File: src/rtl/hazard_unit_mc.sv
// Hazard unit for the 5-stage RV32 pipeline: forwarding, load-use/RAW stalls,
// control flushes, and a two-state FSM that freezes F/D/E while the iterative mul/div runs.
module hazard_unit_mc #(
    parameter int REG_AW     = 5,
    parameter int FWD_EN     = 1,
    parameter int MD_TIMEOUT = 64,
    parameter int CNT_W      = 16
) (
    input  logic              clk,
    input  logic              reset,
    input  logic [REG_AW-1:0] Rs1D,
    input  logic [REG_AW-1:0] Rs2D,
    input  logic [REG_AW-1:0] Rs1E,
    input  logic [REG_AW-1:0] Rs2E,
    input  logic [REG_AW-1:0] RdE,
    input  logic [REG_AW-1:0] RdM,
    input  logic [REG_AW-1:0] RdW,
    input  logic              RegWriteE,
    input  logic              RegWriteM,
    input  logic              RegWriteW,
    input  logic [1:0]        ResultSrcE,
    input  logic [1:0]        PcSrc,
    input  logic              MdValidE,
    input  logic              MdDone,
    output logic [1:0]        ForwardAE,
    output logic [1:0]        ForwardBE,
    output logic              StallF,
    output logic              StallD,
    output logic              StallE,
    output logic              FlushD,
    output logic              FlushE,
    output logic              FlushM,
    output logic              MdStart,
    output logic              MdTimeout,
    output logic [CNT_W-1:0]  StallCount,
    output logic              md_state
);

    localparam int BW = $clog2(MD_TIMEOUT + 1);
    localparam logic [BW-1:0] TIMEOUT_VAL = BW'(MD_TIMEOUT);

    typedef enum logic {
        IDLE = 1'b0,
        BUSY = 1'b1
    } md_state_t;

    md_state_t     state;
    md_state_t     state_next;
    logic [BW-1:0] busy_cnt;

    logic timeout_hit;
    logic md_hold;
    logic load_use;
    logic raw_stall;
    logic ctrl_flush;
    logic d_stall;

    // Register x0 is hardwired to zero, so it never creates a dependency.
    function automatic logic reg_hit(input logic [REG_AW-1:0] rd,
                                     input logic [REG_AW-1:0] rs);
        return (rd != '0) && (rd == rs);
    endfunction

    function automatic logic [1:0] fwd_sel(input logic [REG_AW-1:0] rs);
        logic [1:0] sel;
        sel = 2'b00;
        if (FWD_EN != 0) begin
            if (RegWriteM && reg_hit(RdM, rs)) begin
                sel = 2'b01;
            end else if (RegWriteW && reg_hit(RdW, rs)) begin
                sel = 2'b10;
            end
        end
        return sel;
    endfunction

    assign md_state = (state == BUSY);

    assign timeout_hit = (state == BUSY) && !MdDone && (busy_cnt == TIMEOUT_VAL);

    assign md_hold = ((state == IDLE) && MdValidE) ||
                     ((state == BUSY) && !MdDone && !timeout_hit);

    assign load_use = (ResultSrcE == 2'b01) &&
                      (reg_hit(RdE, Rs1D) || reg_hit(RdE, Rs2D));

    assign raw_stall = (FWD_EN == 0) &&
                       ((RegWriteE && (reg_hit(RdE, Rs1D) || reg_hit(RdE, Rs2D))) ||
                        (RegWriteM && (reg_hit(RdM, Rs1D) || reg_hit(RdM, Rs2D))));

    assign ctrl_flush = (PcSrc != 2'b00);

    // A taken branch discards D anyway, so stalling it would only waste a cycle.
    assign d_stall = (load_use || raw_stall) && !ctrl_flush;

    always_comb begin
        state_next = state;
        case (state)
            IDLE: if (MdValidE) state_next = BUSY;
            BUSY: if (MdDone || timeout_hit) state_next = IDLE;
            default: state_next = IDLE;
        endcase
    end

    always_comb begin
        ForwardAE = 2'b00;
        ForwardBE = 2'b00;
        StallF    = 1'b0;
        StallD    = 1'b0;
        StallE    = 1'b0;
        FlushD    = 1'b0;
        FlushE    = 1'b0;
        FlushM    = 1'b0;
        MdStart   = 1'b0;
        if (reset) begin
            FlushD = 1'b1;
            FlushE = 1'b1;
            FlushM = 1'b1;
        end else begin
            ForwardAE = fwd_sel(Rs1E);
            ForwardBE = fwd_sel(Rs2E);
            if (md_hold) begin
                // EX holds the mul/div op; bubbles go into MEM until it completes.
                StallF  = 1'b1;
                StallD  = 1'b1;
                StallE  = 1'b1;
                FlushM  = 1'b1;
                MdStart = (state == IDLE);
            end else begin
                StallF = d_stall;
                StallD = d_stall;
                FlushD = ctrl_flush;
                FlushE = ctrl_flush || d_stall;
            end
        end
    end

    always_ff @(posedge clk) begin
        if (reset) begin
            state    <= IDLE;
            busy_cnt <= '0;
        end else begin
            state <= state_next;
            if (state == IDLE) begin
                if (MdValidE) busy_cnt <= BW'(1);
            end else if (!MdDone && !timeout_hit) begin
                busy_cnt <= busy_cnt + 1'b1;
            end
        end
    end

    always_ff @(posedge clk) begin
        if (reset) begin
            MdTimeout <= 1'b0;
        end else if (timeout_hit) begin
            MdTimeout <= 1'b1;
        end
    end

    always_ff @(posedge clk) begin
        if (reset) begin
            StallCount <= '0;
        end else if (StallF && (StallCount != {CNT_W{1'b1}})) begin
            StallCount <= StallCount + 1'b1;
        end
    end

endmodule
File: config.mk
export PLATFORM = ihp-sg13g2
export DESIGN_NAME = hazard_unit_mc
export DESIGN_NICKNAME = d
export VERILOG_FILES = /design/src/rtl/hazard_unit_mc.sv
export SDC_FILE = /design/constraint.sdc
export NUM_CORES = 1
export LEC_CHECK = 0
export BUFFER_PORTS_ARGS = -buffer_cell sg13g2_buf_2
export CAP_MARGIN = 20
export CELL_PAD_IN_SITES_DETAIL_PLACEMENT = 1
export CELL_PAD_IN_SITES_GLOBAL_PLACEMENT = 1
export CORE_MARGIN = 17
export CORE_UTILIZATION = 35
export CTS_CLUSTER_DIAMETER = 60
export CTS_CLUSTER_SIZE = 8
export DETAILED_ROUTE_END_ITERATION = 10
export PLACE_DENSITY = 0.78
export SYNTH_ARGS = -nofsm -noshare
export SYNTH_HDL_FRONTEND = slang
export SYNTH_SLANG_ARGS = --single-unit
File: constraint.sdc
create_clock -name clk -period 1.7 [get_ports clk]
set_input_delay 0.17 -clock clk [delete_from_list [all_inputs] [get_ports clk]]
set_output_delay 0.17 -clock clk [all_outputs]
set_load 0.1 [all_outputs]
==> results of run 1 <==
==> logic make-up after synthesis <==
kind of cell | count (synthesis) | synth area share (%)
AND/OR/NAND/NOR | 110 | 31.4
multiplexers | 14 | 7.53
buffers and inverters | 16 | 3.17
AO/OA/AOI/OAI | 25 | 7.63
other | 1 | 0.215
flip-flops | 25 | 36.3
XOR/XNOR | 32 | 13.8
==> path summary, 6_finish.rpt <==
path	startpoint	endpoint	slack, ns	cells after the start
worst min-delay path	reset	MdTimeout	0.16	2
worst max-delay path	busy_cnt[1]	StallF	0.13	8
worst max register to register	StallCount[11]	StallCount[5]	0.19	7
worst min register to register	MdTimeout	MdTimeout	0.30	2
==> flip-flops by register name (all words and copies together) (netlist names) <==
register and flops:
StallCount 16, MdTimeout 1, busy_cnt 7, md_state 1
==> placed cells by master, fill, tap and decap left out, drive strengths merged, types with 10 or more instances in the layout <==
master   n
nor2b   20
nand3   11
mux2    14
inv     10
tiehi   25
dfrbpq  25
xor2    23
buf     97
nor2    28
==> power groups by stage <==
stage	clock network, mW	logic, mW	registers, mW
floorplan	0	0.140	0.841
global placement	0	0.247	0.823
global route	0.293	0.272	0.812
CTS	0.263	0.254	0.811
detailed placement	0	0.253	0.823
finish	0.253	0.254	0.812
==> final cells by class <==
class	instances	share of cell area [%]
inverter	7	0.853
clock inverter	3	0.366
tie	25	4.06
sequential	25	27.5
multi-input combinational	181	46.0
timing repair buffer	92	19.6
clock buffer	5	1.63
==> routing by layer <==
| layer | GRT usage [%] | vias to the layer above |
|---|---|---|
| Metal4 | 0 | 0 |
| Metal3 | 10.5 | 24 |
| Metal1 | - | 1002 |
| Metal5 | 0 | - |
| Metal2 | 15.8 | 760 |
==> worst register-to-register path, stage delays in order (launching register included) <==
cell and delay [ns]:
dfrbpq_1 0.24, and4_1 0.23, nand3_1 0.18, nor2_2 0.17, nand2_1 0.15, buf_1 0.16, nand4_1 0.08, mux2_1 0.17
==> through the flow <==
step	total power, mW	hold WS [ns]	setup WS (ns)	setup TNS [ns]	area [sq um]
after detailed placement	1.08	0.285	0.201	0	4350
final	1.32	0.156	0.134	0	4470
after global routing	1.38	0.153	0.00287	0	4470
after floorplan	0.981	0.283	-0.0365	-0.0365	3570
after CTS	1.33	0.158	0.00342	0	4440
after global placement	1.07	0.285	0.220	0	4350
==> repair_timing <==
item                                    CTS  global route
resized for setup                         0             2
endpoints found under the setup margin    0             6
setup buffers                             0             2
==> summary.md, run 1 <==
| Metric | Value |
|---|---|
| Critical Path AT | 1.40 ns |
| Critical path fanouts, max | 6 |
| Fill cells | 676 |
| Cells after Synth | 223 |
| Largest net degree at the start of global routing | 9 |
| Ys flop type | dfrbpq_1 |
| Slowest stage delay, CP | 0.24 ns |
| Sw Share | 22.8% |
| Initial DRT Pass Iterations | 4 |
| Synth cell count leaders | nor2_1 (27), dfrbpq_1 (25), xor2_1 (23) |
| # port buffers | 73 |
| Metal4 WL | 151 um |
| Violation count after the first detailed-route iteration | 100 |
| Placed insts | 328 |
| N_diodes | 0 |
| F_max | 639 MHz |
| Sinks on Clock Net | 25 |
| Share of post-route cells with drive strength above 1 | 26.0% |
| Tcrit/Tclk final | 92.1% |
| Max Buffers Root-to-Sink | 2 |
| Top Family by Delay on Critical Path | simple AND/OR/NAND/NOR gates |
| Clk slew on worst S/H paths | 0.05 ns |
| Routability cong. | 0.581 |
| FF/Latch Area | 0.00123 sq mm |
| Crit Path Class | reg2out |
| # IOs | 75 |
| Area leader, netlist | dfrbpq_1 |
| Final antenna-violating net count | 0 |
| CTS tree | built |
| Status | complete, no violations |
| # DRC | 0 |
| Warnings from Yosys | 1 |
| Worst skew pair latency | 0.20 ns |
| Critical path's slowest cell | dfrbpq_1 |
| Leakage | 284 nW |
| Area of the die | 0.0175 sq mm |
| CP Launch Type | flop |
| Yosys cell types | 31 |
| Final Non-Filler Cells | 338 |
| Metal2 Wirelength | 4260 um |
| CP Cell Sequence | nor4_2 -> nand4_1 -> buf_2 -> a21oi_2 -> o21ai_1 -> buf_1 -> nor2b_2 -> buf_16 |
| Max H-tree Level | 2 |
| Core area | 0.00921 sq mm |
| Max-Cap Viols | 0 |
| Synthesized flop and latch total | 25 |
| Clock network power share | 19.2% |
| Cell with the most instances after synthesis | nor2_1 |
| Global-route wire length before repair | 12600 um |
| Slew Limit Fails | 0 |
| Setup Skew | 0.00369 ns |
| Max_slew headroom | 91.0% |
| Avg Cell Area, Syn | 15.1 sq um |
| Initial antenna violation count | 0 |
| Area grow syn2layout | 32.3% |
| Total CTS buffers | 5 |
| Final core occ | 48.5% |
| Area occupied by multi-input gates | 0.00205 sq mm |
| Share of the synthesized area in the top cell type | 36.3% |
| Chip width | 132 um |
| Per-cell routed wire length | 24.4 um |
| Comb power frac | 19.3% |
| GR Overflow Total | 0 |
| GRT Total Usage | 6.42% |
| Vias per cell | 5.28 |
| N_taps | 0 |
| WL final | 8240 um |
| Net load switching power | 301 uW |
| Endpoint class of the critical path | output pin |
| Metal3 wire len | 3820 um |
| Hold Path Class | in2reg |
| Placed wire-length estimate | 6970 um |
| Post-Syn Area | 0.00337 sq mm |
| Vias in the first global route | 1963 |
| RSZ-0062 raised after global routing | false |
| Int Power | 1.02 mW |
| WP buf/inv | 3 |
| Seq/Total Area, Yosys | 36.3% |
| VDD IR max | 2.17 mV |
| Root buf cell | buf_4 |
| Starting density of the core | 36.7% |
| Highest routed layer | Metal4 |
| PD cells | 295 mW/mm^2 |
| Max-fanout violation count | 0 |
| Final setup viols | 0 |
| Final hold vios | 0 |
| Tmin final | 1.57 ns |
| Hold Buf Count CTS | 0 |
| # rows | 25 |
| Layout net count | 383 |
| WP data required | 1.53 ns |
| Via count of the routed design | 1786 |
| Slew @ Worst Pin | 0.225 ns |
| Die H | 132 um |
| Ranking of synthesized cells by area | dfrbpq_1 (36%), xor2_1 (9.9%), mux2_1 (7.5%), nor2_1 (5.8%), nor2b_1 (5.4%) |
| Flop pwr share | 61.6% |
Power figures use the tool's default switching activity.
==> run 2: changes to the inputs <==
ABC_AREA = 1   (was default)
PLACE_DENSITY = 0.8   (was 0.78)
==> run 2 against run 1 <==
Critical endpoint is now StallE. Largest power group unchanged. First-iteration DRC count fell by 16%. Clock-buffer cell count stayed put. Clock power fell by 2%. Sequential power is essentially flat.
==> summary.md, run 2 <==
| Metric | Value |
|---|---|
| Status | complete, no violations |
| PD cells | 298 mW/mm^2 |
| Ys flop type | dfrbpq_1 |
| Placed wire-length estimate | 7080 um |
| Leakage | 272 nW |
| Warnings from Yosys | 1 |
| Vias in the first global route | 1990 |
| Vias per cell | 5.13 |
| Root buf cell | buf_4 |
| CP Launch Type | flop |
| Slew @ Worst Pin | 0.257 ns |
| # DRC | 0 |
| # rows | 25 |
| Most common cell after layout, fill and taps aside | buf_2 |
| # IOs | 75 |
| Yosys cell types | 29 |
| Setup Skew | 0.00766 ns |
| N_taps | 0 |
| WP data required | 1.53 ns |
| Core area | 0.00912 sq mm |
| Sinks on Clock Net | 25 |
| Cell count of the worst reg-to-reg path | 11 |
| WL final | 8360 um |
| Share of the synthesized area in the top cell type | 37.2% |
| Hold EP | busy_cnt[6] |
| Critical Path AT | 1.40 ns |
| Cells after Synth | 253 |
| F_max | 637 MHz |
| Ranking of synthesized cells by area | dfrbpq_1 (37%), nand2_1 (8.6%), xnor2_1 (8.4%), nand3_1 (6.9%), inv_1 (5.9%) |
| Critical path's slowest cell | buf_2 |
| Avg Cell Area, Syn | 13.0 sq um |
| WP buf/inv | 3 |
| Max H-tree Level | 2 |
| Share of post-route cells with drive strength above 1 | 26.8% |
| Initial DRT Pass Iterations | 4 |
| Layout net count | 415 |
| VDD IR max | 7.72 mV |
| Post-Syn Area | 0.00329 sq mm |
| Largest registers | StallCount x16, busy_cnt x7 |
| # port buffers | 73 |
| Synthesized flop and latch total | 25 |
| Biggest register | StallCount |
| Cell with the most instances after synthesis | nand2_1 |
| Slew Limit Fails | 0 |
| Per-cell routed wire length | 22.6 um |
| HP Start | MdValidE |
| Max reg flops | 16 |
| Final hold vios | 0 |
| Area of the die | 0.0172 sq mm |
| Max-Cap Viols | 0 |
| Hold Path Class | in2reg |
| Starting density of the core | 36.1% |
| Worst path depth | 7 |
| Critical path fanouts, max | 8 |
| Slowest stage delay, CP | 0.27 ns |
| Synth cell count leaders | nand2_1 (39), inv_1 (36), dfrbpq_1 (25), nand3_1 (25), nor2_1 (20) |
| Violation count after the first detailed-route iteration | 84 |
| RSZ-0062 raised after global routing | true |
| Area leader, netlist | dfrbpq_1 |
| Commonest cells after routing, fill and taps aside | buf_2 (69), inv_1 (39), nand2_1 (38), tiehi (25), nand3_1 (25) |
| Worst hold slack | 0.255 ns |
| Top Family by Delay on Critical Path | buffers and inverters |
| GRT Total Usage | 6.56% |
| Setup_tns | 0 ns |
| GR Overflow Total | 0 |
| Endpoint class of the critical path | output pin |
| Via count of the routed design | 1899 |
| Seq/Total Area, Yosys | 37.2% |
| Worst r2r src | StallCount[2] |
| N_diodes | 0 |
| CP Cell Sequence | inv_1 -> nand2_1 -> nor4_2 -> o21ai_1 -> nand2_1 -> inv_1 -> buf_2 |
| R2r setup slk | 0.15 ns |
| Chip width | 131 um |
| Hold Path Cell Cnt | 4 |
| Critical R2R Capture | StallCount[10] |
| Final setup viols | 0 |
| Max Buffers Root-to-Sink | 2 |
| Routability cong. | 0.495 |
| CTS tree | built |
| Die H | 131 um |
| Global-route wire length before repair | 12800 um |
| Tmin final | 1.57 ns |
| Area grow syn2layout | 32.5% |
| Initial antenna violation count | 0 |
| Max-fanout violation count | 0 |
| Final antenna-violating net count | 0 |
| Worst skew pair latency | 0.20 ns |
| Total CTS buffers | 5 |
| Crit Path Class | reg2out |
| Tcrit/Tclk final | 92.3% |
| Clk slew on worst S/H paths | 0.05 ns |
| Max_slew headroom | 89.7% |
| Largest net degree at the start of global routing | 9 |
## run 2: metrics by stage
step	setup slack [ns]	total power, mW	utilization, %	std cells	instance area [sq um]
floorplan	-0.246	0.972	-	277	3500
global placement	0.186	1.05	45.9	356	4180
detailed placement	0.131	1.05	45.9	356	4180
CTS	-0.0195	1.30	46.8	364	4270
global route	-0.00868	1.36	47.9	370	4370
finish	0.131	1.30	47.9	370	4370
## run 2: repair_timing
| action | 4_1_cts | 5_1_grt |
|---|---|---|
| endpoints found under the setup margin | 2 | 19 |
| gates resized for setup | 0 | 10 |
| hold buffers | 0 | 0 |
| setup buffers | 0 | 6 |
| pin swaps | 0 | 2 |
## run 2: worst max-delay path by stage
stage | start | to | slack [ns]
floorplan | StallCount[0] | StallCount[13] | -0.25
global placement | StallCount[0] | StallCount[0] | 0.19
detailed placement | StallCount[0] | StallCount[0] | 0.13
CTS | busy_cnt[3] | StallF | -0.02
global route | md_state | StallF | -0.009
finish | busy_cnt[1] | StallE | 0.13
## run 2: report_power, final
part / internal (mW) / total [mW] / switching (mW)
combinational: 0.0814 / 0.244 / 0.163
sequential: 0.805 / 0.809 / 0.00472
clock: 0.114 / 0.248 / 0.134
## run 2: cell families (layout without fill, tap and decap cells)
logic type | Yosys count | count (layout) | share of synthesized area (%)
flops | 25 | 25 | 37.2
buf+inv | 44 | 137 | 8.48
compound gates | 35 | 35 | 10.6
simple gates | 123 | 123 | 32.5
xor+xnor | 25 | 25 | 11.0
other cells | 1 | 25 | 0.220
## run 2: tightest hold or removal path: cells and delay by family
| family | cells | cell delay, ns |
|---|---|---|
| buffers and inverters | 1 | 0.05 |
| AND/OR/NAND/NOR | 3 | 0.19 |
## run 2: area by class of cell
type | instances | area [sq um]
fill | 720 | 4750
multi-input combinational | 183 | 1820
sequential | 25 | 1230
timing repair buffer | 91 | 836
inverter | 38 | 210
tie | 25 | 181
clock buffer | 5 | 72.6
clock inverter | 3 | 16.3
## run 2: metal layers
metal   up-vias  wire length (um)  part of all wire, %  global-route usage [%]
Metal5        -                 0                    0                       0
Metal1     1072                 -                    -                       -
Metal4        0                68                 0.81                       0
Metal3       15              3010                   36                    8.63
Metal2      812              5290                   63                    19.0
